$ cat src/rtl/stopwatch_pkg.sv
// Shared constants and types for the stopwatch command front-end.
// Default timing assumes the 100 MHz board clock.
package stopwatch_pkg;

  localparam int CLK_HZ                    = 100_000_000;
  localparam int MS_CYCLES                 = 100_000;
  localparam int CNT_W_DEFAULT             = 28;
  localparam int DEBOUNCE_CYCLES_DEFAULT   = 1_000_000;
  localparam int LONG_PRESS_CYCLES_DEFAULT = 200_000_000;

  typedef logic [CNT_W_DEFAULT-1:0] cnt_t;

endpackage

$ cat src/rtl/btn_debounce.sv
// One push-button conditioner: 2-FF synchronizer, persistence filter
// (a new level is accepted only after DEBOUNCE_CYCLES consecutive cycles
// of disagreement with the accepted level) and rising-edge detect.
module btn_debounce
  import stopwatch_pkg::*;
#(
  parameter int DEBOUNCE_CYCLES = DEBOUNCE_CYCLES_DEFAULT,
  parameter int CNT_W           = CNT_W_DEFAULT
) (
  input  logic CLK,
  input  logic RST,
  input  logic BTN_RAW,
  output logic LEVEL,
  output logic RISE
);

  localparam logic [CNT_W-1:0] CNT_ZERO = {CNT_W{1'b0}};
  localparam logic [CNT_W-1:0] CNT_ONE  = CNT_W'(1);
  localparam logic [CNT_W-1:0] CNT_LAST = CNT_W'(DEBOUNCE_CYCLES - 1);

  logic             sync1_r;
  logic             sync2_r;
  logic             db_r;
  logic             db_q_r;
  logic [CNT_W-1:0] cnt_r;

  // Bring the asynchronous button into the clock domain.
  always_ff @(posedge CLK) begin
    if (RST) begin
      sync1_r <= 1'b0;
      sync2_r <= 1'b0;
    end else begin
      sync1_r <= BTN_RAW;
      sync2_r <= sync1_r;
    end
  end

  // Accept a new level only once it has persisted; any agreement restarts the count.
  always_ff @(posedge CLK) begin
    if (RST) begin
      db_r   <= 1'b0;
      db_q_r <= 1'b0;
      cnt_r  <= CNT_ZERO;
    end else begin
      db_q_r <= db_r;
      if (sync2_r == db_r) begin
        cnt_r <= CNT_ZERO;
      end else if (cnt_r == CNT_LAST) begin
        db_r  <= sync2_r;
        cnt_r <= CNT_ZERO;
      end else begin
        cnt_r <= cnt_r + CNT_ONE;
      end
    end
  end

  assign LEVEL = db_r;
  assign RISE  = db_r & ~db_q_r;

endmodule

$ cat src/rtl/stopwatch_cmd_gen.sv
// START/STOP button front-end producing one-cycle J (start), K (stop) and
// optional CLR (long stop press) pulses for the stopwatch run flip-flop.
// Optional feature macro: LONG_PRESS_CLR_EN (long-press clear counter).
module stopwatch_cmd_gen
  import stopwatch_pkg::*;
#(
  parameter int DEBOUNCE_CYCLES   = DEBOUNCE_CYCLES_DEFAULT,
  parameter int LONG_PRESS_CYCLES = LONG_PRESS_CYCLES_DEFAULT,
  parameter int CNT_W             = CNT_W_DEFAULT
) (
  input  logic CLK,
  input  logic RST,
  input  logic BTN_START,
  input  logic BTN_STOP,
  output logic J,
  output logic K,
  output logic CLR
);

  logic level_start_s;
  logic rise_start_s;
  logic level_stop_s;
  logic rise_stop_s;
  logic j_next_s;
  logic k_next_s;
  logic j_r;
  logic k_r;
  logic unused_s;

  btn_debounce #(
    .DEBOUNCE_CYCLES (DEBOUNCE_CYCLES),
    .CNT_W           (CNT_W)
  ) u_db_start (
    .CLK     (CLK),
    .RST     (RST),
    .BTN_RAW (BTN_START),
    .LEVEL   (level_start_s),
    .RISE    (rise_start_s)
  );

  btn_debounce #(
    .DEBOUNCE_CYCLES (DEBOUNCE_CYCLES),
    .CNT_W           (CNT_W)
  ) u_db_stop (
    .CLK     (CLK),
    .RST     (RST),
    .BTN_RAW (BTN_STOP),
    .LEVEL   (level_stop_s),
    .RISE    (rise_stop_s)
  );

  // Stop has priority: a simultaneous rise yields K only, so J and K never overlap.
  always_comb begin
    k_next_s = rise_stop_s;
    j_next_s = rise_start_s & ~rise_stop_s;
  end

  // Registered J/K pulses.
  always_ff @(posedge CLK) begin
    if (RST) begin
      j_r <= 1'b0;
      k_r <= 1'b0;
    end else begin
      j_r <= j_next_s;
      k_r <= k_next_s;
    end
  end

  assign J = j_r;
  assign K = k_r;

`ifdef LONG_PRESS_CLR_EN
  localparam logic [CNT_W-1:0] HOLD_ZERO = {CNT_W{1'b0}};
  localparam logic [CNT_W-1:0] HOLD_ONE  = CNT_W'(1);
  localparam logic [CNT_W-1:0] HOLD_LAST = CNT_W'(LONG_PRESS_CYCLES - 1);

  logic [CNT_W-1:0] hold_cnt_r;
  logic             hold_done_r;
  logic             clr_r;

  // Count how long STOP stays accepted; one CLR per press, re-armed by a release.
  always_ff @(posedge CLK) begin
    if (RST) begin
      hold_cnt_r  <= HOLD_ZERO;
      hold_done_r <= 1'b0;
      clr_r       <= 1'b0;
    end else begin
      clr_r <= 1'b0;
      if (!level_stop_s) begin
        hold_cnt_r  <= HOLD_ZERO;
        hold_done_r <= 1'b0;
      end else if (hold_done_r) begin
        hold_cnt_r <= hold_cnt_r;
      end else if (hold_cnt_r == HOLD_LAST) begin
        clr_r       <= 1'b1;
        hold_done_r <= 1'b1;
      end else begin
        hold_cnt_r <= hold_cnt_r + HOLD_ONE;
      end
    end
  end

  assign CLR      = clr_r;
  assign unused_s = level_start_s;
`else
  assign CLR      = 1'b0;
  assign unused_s = level_start_s ^ level_stop_s ^ (LONG_PRESS_CYCLES == 0);
`endif

endmodule

$ cat config.mk
export PLATFORM = asap7
export DESIGN_NAME = stopwatch_cmd_gen
export DESIGN_NICKNAME = d
export VERILOG_FILES = /design/src/rtl/stopwatch_pkg.sv /design/src/rtl/btn_debounce.sv /design/src/rtl/stopwatch_cmd_gen.sv
export SDC_FILE = /design/constraint.sdc
export NUM_CORES = 1
export LEC_CHECK = 0
export BUFFER_PORTS_ARGS = -buffer_cell BUFx2_ASAP7_75t_R
export CORE_MARGIN = 1
export CORE_UTILIZATION = 65
export CORNER = TC
export CTS_BUF_LIST = BUFx4_ASAP7_75t_R
export DETAILED_ROUTE_END_ITERATION = 16
export HOLD_SLACK_MARGIN = 12.0
export PLACE_DENSITY = 0.85
export SLEW_MARGIN = 20
export SYNTH_ARGS = -nofsm -noshare
export SYNTH_HDL_FRONTEND = slang
export SYNTH_SLANG_ARGS = --single-unit
$ cat constraint.sdc
# times in ps, capacitances in fF
create_clock -name CLK -period 720 [get_ports CLK]
set_input_delay 72 -clock CLK [delete_from_list [all_inputs] [get_ports CLK]]
set_output_delay 72 -clock CLK [all_outputs]
set_load 0.5 [all_outputs]
==> results.sh, run 1 <==
export IMPL_status="finished, final reports clean"
export IMPL_track_usage_pct=7.351
export IMPL_io_buffers=5
export IMPL_post_cts_resize_count=0
export IMPL_critPathBufInv=0
export IMPL_dr_max_layer_used="M5"
export IMPL_layout_drive_gt1_share_pct=23.86
export IMPL_placed_area_um2=42.43
export IMPL_clkSinkCount=66
export IMPL_die_h_um=9.980
export IMPL_finalSetupViolations=0
export IMPL_yosysTopAreaCellShare_pct=46.50
export IMPL_cts_clk_slew_worst_paths_ps=24
export IMPL_p_leak_nw=38.52
export IMPL_power_internal_w=0.0001368
export IMPL_cts_root_buf="BUFx4"
export IMPL_synth_seq_cells=66
export IMPL_max_freq_mhz=2664
export IMPL_synth_avg_cell_area_um2=0.1394
export IMPL_drtIter0Drc=59
export IMPL_wl_m2_um=235
export IMPL_fin_crit_ps=375.4
export IMPL_crit_top_cell="OR4x1"
export IMPL_fin_setup_tns_ps=0
export IMPL_grt_setup_unrepaired="no"
export IMPL_peakVddDrop_mv=1.122
export IMPL_dp_cells=348
export IMPL_start_util_pct=66.60
export IMPL_p_switching_w=0.00004608
export IMPL_yosys_top_cells_area="DFFHQNx1 46%, AND3x1 7.4%, NAND2x1 7.4%, OR3x1 5.5%, OR4x1 4.9%"
export IMPL_fin_cells=364
export IMPL_p_seq_share_pct=59.3
export IMPL_dr_pass1_iters=4
export IMPL_synthCells=297
export IMPL_ant_nets=0
export IMPL_slowest_stage="AND3x1"
export IMPL_startpoint_type="flip-flop"
export IMPL_ios=7
export IMPL_cts_tree="built"
export IMPL_wl_um=540
export IMPL_cp_cell_sequence="OR4x1 -> OR3x1 -> OR4x1 -> AND3x1 -> OA211x2"
export IMPL_place_congestion=0.5478
export IMPL_fin_total_pwr_w=0.0001829
export IMPL_dieWidth_um=9.980
export IMPL_postCtsSetupRepairBufs=0
export IMPL_clockPowerShare_pct=39.5
export IMPL_drc=0
export IMPL_ys_seq_area_share_pct=46.50
export IMPL_hold_buffers=0
export IMPL_drv_cap=0
export IMPL_cts_inserted_buffers=9
export IMPL_ys_flop_type="DFFHQNx1"
export IMPL_relSlewSlack_pct=44.49
export IMPL_synthTopCellsByCount="66 x DFFHQNx1, 35 x AND3x1, 35 x NAND2x1, 26 x OR3x1, 20 x OR4x1"
export IMPL_end_kind="flip-flop"
export IMPL_switching_share_pct=25.19
export IMPL_syn_num_nets=301
export IMPL_grt_start_max_net_pins=29
export IMPL_antenna_cells=0
export IMPL_netlist_top_cell_by_area="DFFHQNx1"
export IMPL_vias=2492
export IMPL_hold_viol=0
export IMPL_m4_length_um=31
export IMPL_cpPeakStageDelay_ps=79
export IMPL_fin_nets=305
export IMPL_power_frac_comb_pct=1.2
export IMPL_grt_ovfl_total=0
export IMPL_path_max_fanout=28
export IMPL_cts_path_max_buffers=2
export IMPL_grt_pass1_vias=2350
export IMPL_min_path_type="primary input to flip-flop"
export IMPL_critPathTopFamily="simple AND/OR/NAND/NOR gates"
export IMPL_rows=29
export IMPL_route_m3_wl_um=256
export IMPL_async_reset_ff_share_pct=0
export IMPL_grt_pass1_wl_um=946
export IMPL_synthToLayoutAreaGrowth_pct=6.304
export IMPL_critPathRequiredTime_ps=780
export IMPL_worstPathArrival_ps=435
export IMPL_final_core_util_pct=70.80
export IMPL_via_per_inst=6.846
export IMPL_synth_most_common_cell="DFFHQNx1"
export IMPL_worst_pin_slew_ps=177.6
export IMPL_core_area_um2=62.15
export IMPL_yosysUniqueCellTypes=25
export IMPL_htreeDepth=3
export IMPL_ys_warn_count=1
export IMPL_power_density_nw_per_um2=4157
export IMPL_critPathKind="flip-flop to flip-flop"
export IMPL_final_cell_area_um2=44.00
export IMPL_post_route_period_util_pct=52.14
export IMPL_syn_area_um2=41.39
export IMPL_dp_hpwl_um=365.6
export IMPL_clock_latency_ps=63
export IMPL_post_drt_wl_per_cell_um=1.484
export IMPL_die_area_um2=99.60
export IMPL_finClkSkew_ps=4.413
export IMPL_drv_slew=0
[sequential cells by signal, summed over array words and instances, names as in the netlist]
name / flops
u_db_start.sync2_r: 1
u_db_stop.LEVEL: 1
u_db_stop.db_q_r: 1
u_db_start.LEVEL: 1
u_db_stop.sync2_r: 1
K: 1
u_db_stop.sync1_r: 1
u_db_start.cnt_r: 28
u_db_start.sync1_r: 1
J: 1
u_db_stop.cnt_r: 28
u_db_start.db_q_r: 1
[cell families (layout without fill, tap and decap cells)]
logic type	Yosys count	count (layout)	synth area share, %
other	1	1	0.1057
buffers and inverters	24	33	3.734
AOI/OAI and AO/OA	26	26	7.538
xor gates and xnor gates	14	14	5.424
and+or+nand+nor	166	166	36.70
DFF	66	66	46.50
[per-stage QoR]
step,hold slack [ps],setup slack (ps)
3_3_place_gp,49.93,353.8
3_5_place_dp,49.51,351.5
4_1_cts,23.80,348.4
6_report,25.15,344.6
5_1_grt,20.95,335.6
2_1_floorplan,48.52,409.5
[metal layers]
| metal | up-vias | GRT usage, % |
|---|---|---|
| M2 | 1333 | 16.76 |
| M3 | 92 | 13.68 |
| M1 | 1049 | - |
| M7 | - | 0 |
| M4 | 18 | 2.095 |
| M6 | 0 | 0 |
| M5 | 0 | 3.599 |
[cell usage in the layout (no fill, tap or decap), types with 2 or more instances in the layout]
cell type  count
OAI21x1       13
OR5x1          5
XNOR2x2        2
AOI211x1       2
INVx1         12
OR4x1         20
AND4x1         7
BUFx4          9
DFFHQNx1      66
AND3x1        35
OA211x2        9
OR2x2         11
OR3x1         26
XOR2x2        12
INVx5          3
AND3x2         2
INVx3          2
NAND2x1       35
AND2x2        16
NOR2x1         7
BUFx2          5
[final cells by class]
| type | count | area [um^2] |
|---|---|---|
| timing repair buffer | 5 | 0.3645 |
| sequential | 66 | 19.25 |
| clock inverter | 7 | 0.6561 |
| fill | 284 | 18.15 |
| tie | 1 | 0.04374 |
| inverter | 12 | 0.5249 |
| multi-input combinational | 206 | 20.56 |
| clock buffer | 9 | 0.9185 |
| tap | 58 | 1.691 |
[worst paths after layout]
path | startpoint | to | slack, ps | cells after the start
min reg2reg | u_db_stop.sync1_r | u_db_stop.sync2_r | 50 | 1
min | BTN_START | u_db_start.sync1_r | 25 | 2
max reg2reg | u_db_stop.cnt_r[16] | u_db_stop.cnt_r[18] | 345 | 5
max | u_db_stop.cnt_r[16] | u_db_stop.cnt_r[18] | 345 | 5
[power groups by stage]
stage | Sequential [W] | Clock, W | Combinational, W
2_1_floorplan | 0.000113 | 0 | 0.00000215
3_3_place_gp | 0.000113 | 0 | 0.00000218
3_5_place_dp | 0.000113 | 0 | 0.00000217
4_1_cts | 0.000108 | 0.0000731 | 0.00000219
5_1_grt | 0.000108 | 0.0000771 | 0.00000230
6_report | 0.000108 | 0.0000723 | 0.00000218
Note: power is estimated with default switching activity, not from simulation.
==> run 2: changes to the inputs <==
--- a/config.mk
+++ b/config.mk
@@ -7,12 +7,12 @@
 export LEC_CHECK = 0
 export BUFFER_PORTS_ARGS = -buffer_cell BUFx2_ASAP7_75t_R
 export CORE_MARGIN = 1
-export CORE_UTILIZATION = 65
+export CORE_UTILIZATION = 57
 export CORNER = TC
 export CTS_BUF_LIST = BUFx4_ASAP7_75t_R
 export DETAILED_ROUTE_END_ITERATION = 16
 export HOLD_SLACK_MARGIN = 12.0
-export PLACE_DENSITY = 0.85
+export PLACE_DENSITY = 0.79
 export SLEW_MARGIN = 20
 export SYNTH_ARGS = -nofsm -noshare
 export SYNTH_HDL_FRONTEND = slang
==> constraint.sdc (replaced) <==
# times in ps, capacitances in fF
create_clock -name CLK -period 330 [get_ports CLK]
set_input_delay 33 -clock CLK [delete_from_list [all_inputs] [get_ports CLK]]
set_output_delay 33 -clock CLK [all_outputs]
set_load 0.5 [all_outputs]
==> run 2 against run 1 <==
Largest power group unchanged; sequential cell count stayed put; non-clock buffer count is 28 higher; first-iteration DRC count up 8.5%; sequential share of layout area fell by 2.2 points; clock-buffer cell count rose by 1; largest cell class unchanged; highest routed layer unchanged; die area rose by 11%; critical path type unchanged.
==> results.sh, run 2 (synthesis results as in run 1) <==
export IMPL_fin_setup_tns_ps=0
export IMPL_worst_pin_slew_ps=95.83
export IMPL_vias=2576
export IMPL_path_max_fanout=11
export IMPL_post_place_ws_ps=15.16
export IMPL_grt_busiest_layer="M2"
export IMPL_grtUsagem3_pct=13.52
export IMPL_multiInputGateArea_um2=20.56
export IMPL_fin_nets=333
export IMPL_place_congestion=0.5512
export IMPL_track_usage_pct=6.840
export IMPL_grt_pass1_vias=2380
export IMPL_fin_crit_ps=314.1
export IMPL_drv_slew=0
export IMPL_layout_drive_gt1_share_pct=30.03
export IMPL_critPathKind="flip-flop to flip-flop"
export IMPL_post_route_period_util_pct=95.17
export IMPL_io_buffers=5
export IMPL_dp_hpwl_um=412.9
export IMPL_grt_ovfl_total=0
export IMPL_drv_cap=0
export IMPL_die_h_um=10.52
export IMPL_max_freq_mhz=3184
export IMPL_layout_common_cells="66 x DFFHQNx1, 35 x AND3x1, 35 x NAND2x1"
export IMPL_status="finished, final reports clean"
export IMPL_finClkSkew_ps=4.040
export IMPL_clkSinkCount=66
export IMPL_finalSetupViolations=0
export IMPL_m4_length_um=28
export IMPL_grt_start_max_net_pins=17
export IMPL_ant_nets=0
export IMPL_drtIter0Drc=64
export IMPL_clock_latency_ps=62
export IMPL_peakVddDrop_mv=2.321
export IMPL_setup_ws_ps=15.94
export IMPL_dieWidth_um=10.52
export IMPL_start_util_pct=58.33
export IMPL_wl_m2_um=239
export IMPL_startpoint_type="flip-flop"
export IMPL_m2_usage_pct=14.90
export IMPL_cts_clk_slew_worst_paths_ps=21
export IMPL_postCtsSetupRepairBufs=0
export IMPL_min_path_type="primary input to flip-flop"
export IMPL_end_kind="flip-flop"
export IMPL_final_core_util_pct=65.34
export IMPL_wl_um=579
export IMPL_grt_setup_unrepaired="no"
export IMPL_drc=0
export IMPL_cts_path_max_buffers=2
export IMPL_worstPathArrival_ps=364
export IMPL_critPathRequiredTime_ps=380
export IMPL_rows=31
export IMPL_route_m3_wl_um=297
export IMPL_hold_buffers=6
export IMPL_final_common_cell="DFFHQNx1"
export IMPL_post_cts_resize_count=0
export IMPL_regArea_um2=19.25
export IMPL_power_density_nw_per_um2=8338
export IMPL_hold_viol=0
export IMPL_cts_inserted_buffers=9
export IMPL_top_regs="u_db_start.cnt_r x28, u_db_stop.cnt_r x28"
export IMPL_htreeDepth=3
export IMPL_synthToLayoutAreaGrowth_pct=12.01
export IMPL_cts_tree="built"
export IMPL_ios=7
export IMPL_via_per_inst=6.522
export IMPL_m4_usage_pct=2.902
export IMPL_grt_pass1_wl_um=986
export IMPL_antenna_cells=0
export IMPL_post_drt_wl_per_cell_um=1.466
export IMPL_dr_pass1_iters=3
export IMPL_fill_cells=356
export IMPL_relSlewSlack_pct=70.05
export IMPL_cts_root_buf="BUFx4"
export IMPL_p_leak_nw=43.30
export IMPL_die_area_um2=110.7
export IMPL_core_area_um2=70.96
export IMPL_fin_total_pwr_w=0.0003866
==> run 2: cell count changes in the layout (fill, tap and decap cells not counted), sizes merged <==
| cell | before | now |
|---|---|---|
| INV | 19 | 17 |
| BUF | 14 | 43 |
==> run 2: critical path, cell delays in order (launching register included) <==
cell	delay, ps
DFFHQNx1	62
OR5x1	61
OR4x1	45
OR3x1	64
XOR2x2	49
AND2x2	19
==> run 2: worst paths after layout <==
kind	end	from	cells after the start	slack (ps)
setup / recovery	u_db_start.cnt_r[16]	u_db_start.cnt_r[2]	5	16
setup reg to reg	u_db_start.cnt_r[16]	u_db_start.cnt_r[2]	5	16
hold reg to reg	u_db_stop.sync2_r	u_db_stop.sync1_r	1	46
hold / removal	u_db_stop.sync2_r	RST	4	20
==> run 2: area by class of cell <==
type	count	share of cell area, %
Multi-Input combinational cell	206	44.34
Clock buffer	10	2.201
Tap cell	62	3.899
Sequential cell	66	41.51
Timing Repair Buffer	33	6.006
Inverter	12	1.132
Tie cell	1	0.09434
Clock inverter	5	0.8176
==> run 2: per-layer routing <==
metal / share of wire [%] / up-vias
M7: 0 / -
M6: 0 / 0
M5: 2.1 / 0
M4: 4.8 / 13
M3: 51 / 59
M2: 41 / 1400
M1: - / 1104
==> run 2: per-stage QoR <==
step / std cells / cell area [um^2] / hold slack (ps)
6_report: 395 / 46.36 / 19.58
5_1_grt: 395 / 46.36 / 18.58
4_1_cts: 395 / 46.36 / 18.20
3_5_place_dp: 374 / 44.53 / 49.38
3_3_place_gp: 374 / 44.53 / 50.09
2_1_floorplan: 297 / 41.39 / 39.05
==> run 2: power by group <==
part	leakage, nW	internal (W)	switching [W]
logic	27.2	0.00000347	0.00000357
registers	14.5	0.000236	0.000000487
clock network	1.60	0.0000603	0.0000826
total	43.3	0.000300	0.0000867
==> run 3: changes to the inputs <==
--- a/config.mk
+++ b/config.mk
@@ -12,8 +12,11 @@
 export CTS_BUF_LIST = BUFx4_ASAP7_75t_R
 export DETAILED_ROUTE_END_ITERATION = 16
 export HOLD_SLACK_MARGIN = 12.0
+export MAX_ROUTING_LAYER = M5
 export PLACE_DENSITY = 0.79
 export SLEW_MARGIN = 20
 export SYNTH_ARGS = -nofsm -noshare
 export SYNTH_HDL_FRONTEND = slang
+export SYNTH_HIERARCHICAL = 1
+export SYNTH_MINIMUM_KEEP_SIZE = 0
 export SYNTH_SLANG_ARGS = --single-unit
==> run 3 against run 2 <==
Area after synthesis rose by 3.3%; global-route usage rose by 2.3 points; core utilization fell by 0.72 points; power rose by 3.9%; die area rose by 2.7%; synthesized cell count rose by 2.4%; hold slack improved by 1.8 ps; largest power group unchanged.
==> results.sh, run 3 <==
export IMPL_status="finished, final reports clean"
export IMPL_yosysTopAreaCellShare_pct=44.99
export IMPL_end_kind="flip-flop"
export IMPL_track_usage_pct=9.147
export IMPL_vias=2679
export IMPL_netlist_top_cell_by_area="DFFHQNx1"
export IMPL_final_common_cell="DFFHQNx1"
export IMPL_peakVddDrop_mv=2.708
export IMPL_core_area_um2=71.86
export IMPL_grt_ovfl_total=0
export IMPL_reg2reg_slack_ps=11
export IMPL_dp_hpwl_um=428.1
export IMPL_hold_buffers=7
export IMPL_ios=7
export IMPL_fin_nets=330
export IMPL_cts_inserted_buffers=9
export IMPL_regArea_um2=19.25
export IMPL_async_reset_ff_share_pct=0
export IMPL_critPathKind="flip-flop to flip-flop"
export IMPL_place_congestion=0.6019
export IMPL_postCtsSetupRepairBufs=0
export IMPL_p_leak_nw=43.25
export IMPL_syn_area_um2=42.78
export IMPL_antenna_cells=0
export IMPL_cts_clk_slew_worst_paths_ps=23
export IMPL_layout_drive_gt1_share_pct=30.51
export IMPL_wl_um=611
export IMPL_synthTopCellsByCount="66 x DFFHQNx1, 36 x AND3x1, 24 x NAND2x1, 22 x OR4x1, 18 x OAI21x1"
export IMPL_cp_cell_sequence="OR4x1 -> OR5x1 -> BUFx3 -> OR4x1 -> NAND2x1 -> OA211x2"
export IMPL_fin_cells=393
export IMPL_dp_cells=370
export IMPL_drv_cap=0
export IMPL_post_drt_wl_per_cell_um=1.555
export IMPL_yosysUniqueCellTypes=29
export IMPL_finClkSkew_ps=4.644
export IMPL_rows=31
export IMPL_critPathTopFamily="simple AND/OR/NAND/NOR gates"
export IMPL_synthToLayoutAreaGrowth_pct=8.554
export IMPL_crit_top_cell="OR4x1"
export IMPL_fill_cells=343
export IMPL_grt_start_max_net_pins=23
export IMPL_synth_avg_cell_area_um2=0.1407
export IMPL_syn_num_nets=308
export IMPL_synth_most_common_cell="DFFHQNx1"
export IMPL_drc=0
export IMPL_post_cts_resize_count=0
export IMPL_ys_seq_area_share_pct=44.99
export IMPL_via_per_inst=6.817
export IMPL_final_cell_area_um2=46.44
export IMPL_fin_setup_tns_ps=0
export IMPL_min_path_type="primary input to flip-flop"
export IMPL_ant_nets=0
export IMPL_yosys_top_cells_area="DFFHQNx1 45%, AND3x1 7.4%, OR4x1 5.2%, NAND2x1 4.9%, OAI21x1 4.9%"
export IMPL_grt_pass1_wl_um=1055
export IMPL_post_route_period_util_pct=96.63
export IMPL_worstPathArrival_ps=370
export IMPL_cts_root_buf="BUFx4"
export IMPL_finalSetupViolations=0
export IMPL_setup_ws_ps=11.12
export IMPL_drtIter0Drc=61
export IMPL_worst_pin_slew_ps=64.87
export IMPL_grt_pass1_vias=2558
export IMPL_slowest_stage="OR5x1"
export IMPL_die_area_um2=113.7
export IMPL_synth_seq_cells=66
export IMPL_io_buffers=5
export IMPL_cts_path_max_buffers=2
export IMPL_startpoint_type="flip-flop"
export IMPL_critPathBufInv=1
export IMPL_cpPeakStageDelay_ps=73
export IMPL_top_regs="u_db_start/cnt_r x28, u_db_stop/cnt_r x28"
export IMPL_relSlewSlack_pct=79.73
export IMPL_htreeDepth=3
export IMPL_drv_slew=0
export IMPL_clkSinkCount=66
export IMPL_dieWidth_um=10.66
export IMPL_synthCells=304
export IMPL_start_util_pct=59.53
export IMPL_dr_pass1_iters=2
export IMPL_ys_flop_type="DFFHQNx1"
export IMPL_fin_crit_ps=318.9
export IMPL_clock_latency_ps=64
export IMPL_power_density_nw_per_um2=8649
export IMPL_hold_viol=0
export IMPL_cts_tree="built"
export IMPL_layout_common_cells="66 x DFFHQNx1, 36 x AND3x1, 24 x NAND2x1"
export IMPL_placed_area_um2=44.35
export IMPL_post_place_ws_ps=13.11
export IMPL_ys_warn_count=34
export IMPL_die_h_um=10.66
export IMPL_critPathRequiredTime_ps=381
export IMPL_max_freq_mhz=3136
export IMPL_multiInputGateArea_um2=21.04
export IMPL_grt_setup_unrepaired="no"
export IMPL_path_max_fanout=8
run 3: tightest hold or removal path, cell delays in order:
cell    delay, ps
BUFx2          15
BUFx2          17
BUFx2          17
AND2x2         18
run 3: power breakdown:
group          internal [W]   total [W]  switching [W]
combinational    0.00000349  0.00000714     0.00000362
clock             0.0000607    0.000158      0.0000974
sequential         0.000236    0.000236    0.000000528
run 3: final timing paths:
check                 startpoint                    to  depth (start not counted)
max          u_db_start/cnt_r[2]  u_db_start/cnt_r[11]                          6
min                     BTN_STOP     u_db_stop/sync1_r                          4
max reg2reg  u_db_start/cnt_r[2]  u_db_start/cnt_r[11]                          6
min reg2reg    u_db_stop/sync1_r     u_db_stop/sync2_r                          1
run 3: metrics by stage:
step / power, W / util [%] / hold slack [ps]
2_1_floorplan: 0.0002517 / - / 28.50
3_3_place_gp: 0.0002522 / 61.72 / 48.95
3_5_place_dp: 0.0002522 / 61.72 / 49.37
4_1_cts: 0.0004021 / 64.62 / 20.29
5_1_grt: 0.0004096 / 64.62 / 18.79
6_report: 0.0004016 / 64.62 / 21.37
run 3: layout make-up:
class | count | share of cell area, %
multi-input combinational | 206 | 45.31
sequential | 66 | 41.44
timing repair buffer | 24 | 4.144
tap | 62 | 3.893
clock buffer | 9 | 1.978
inverter | 18 | 1.727
clock inverter | 7 | 1.413
tie | 1 | 0.09419
run 3: layer usage:
| layer | up-vias | track usage, % | part of all wire [%] | wire length, um |
|---|---|---|---|---|
| M7 | - | - | 0 | 0 |
| M6 | 0 | - | 0 | 0 |
| M5 | 0 | 2.738 | 2.3 | 14 |
| M4 | 16 | 1.947 | 4.9 | 30 |
| M3 | 92 | 14.00 | 50 | 306 |
| M2 | 1464 | 15.62 | 43 | 260 |
| M1 | 1107 | - | - | - |
run 3: cells by family after synthesis:
family	count (synthesis)	share of synthesized area (%)
flops	66	44.99
xor+xnor	14	5.317
compound gates	38	10.09
simple gates	154	33.78
other cells	1	0.1022
buf+inv	31	5.726
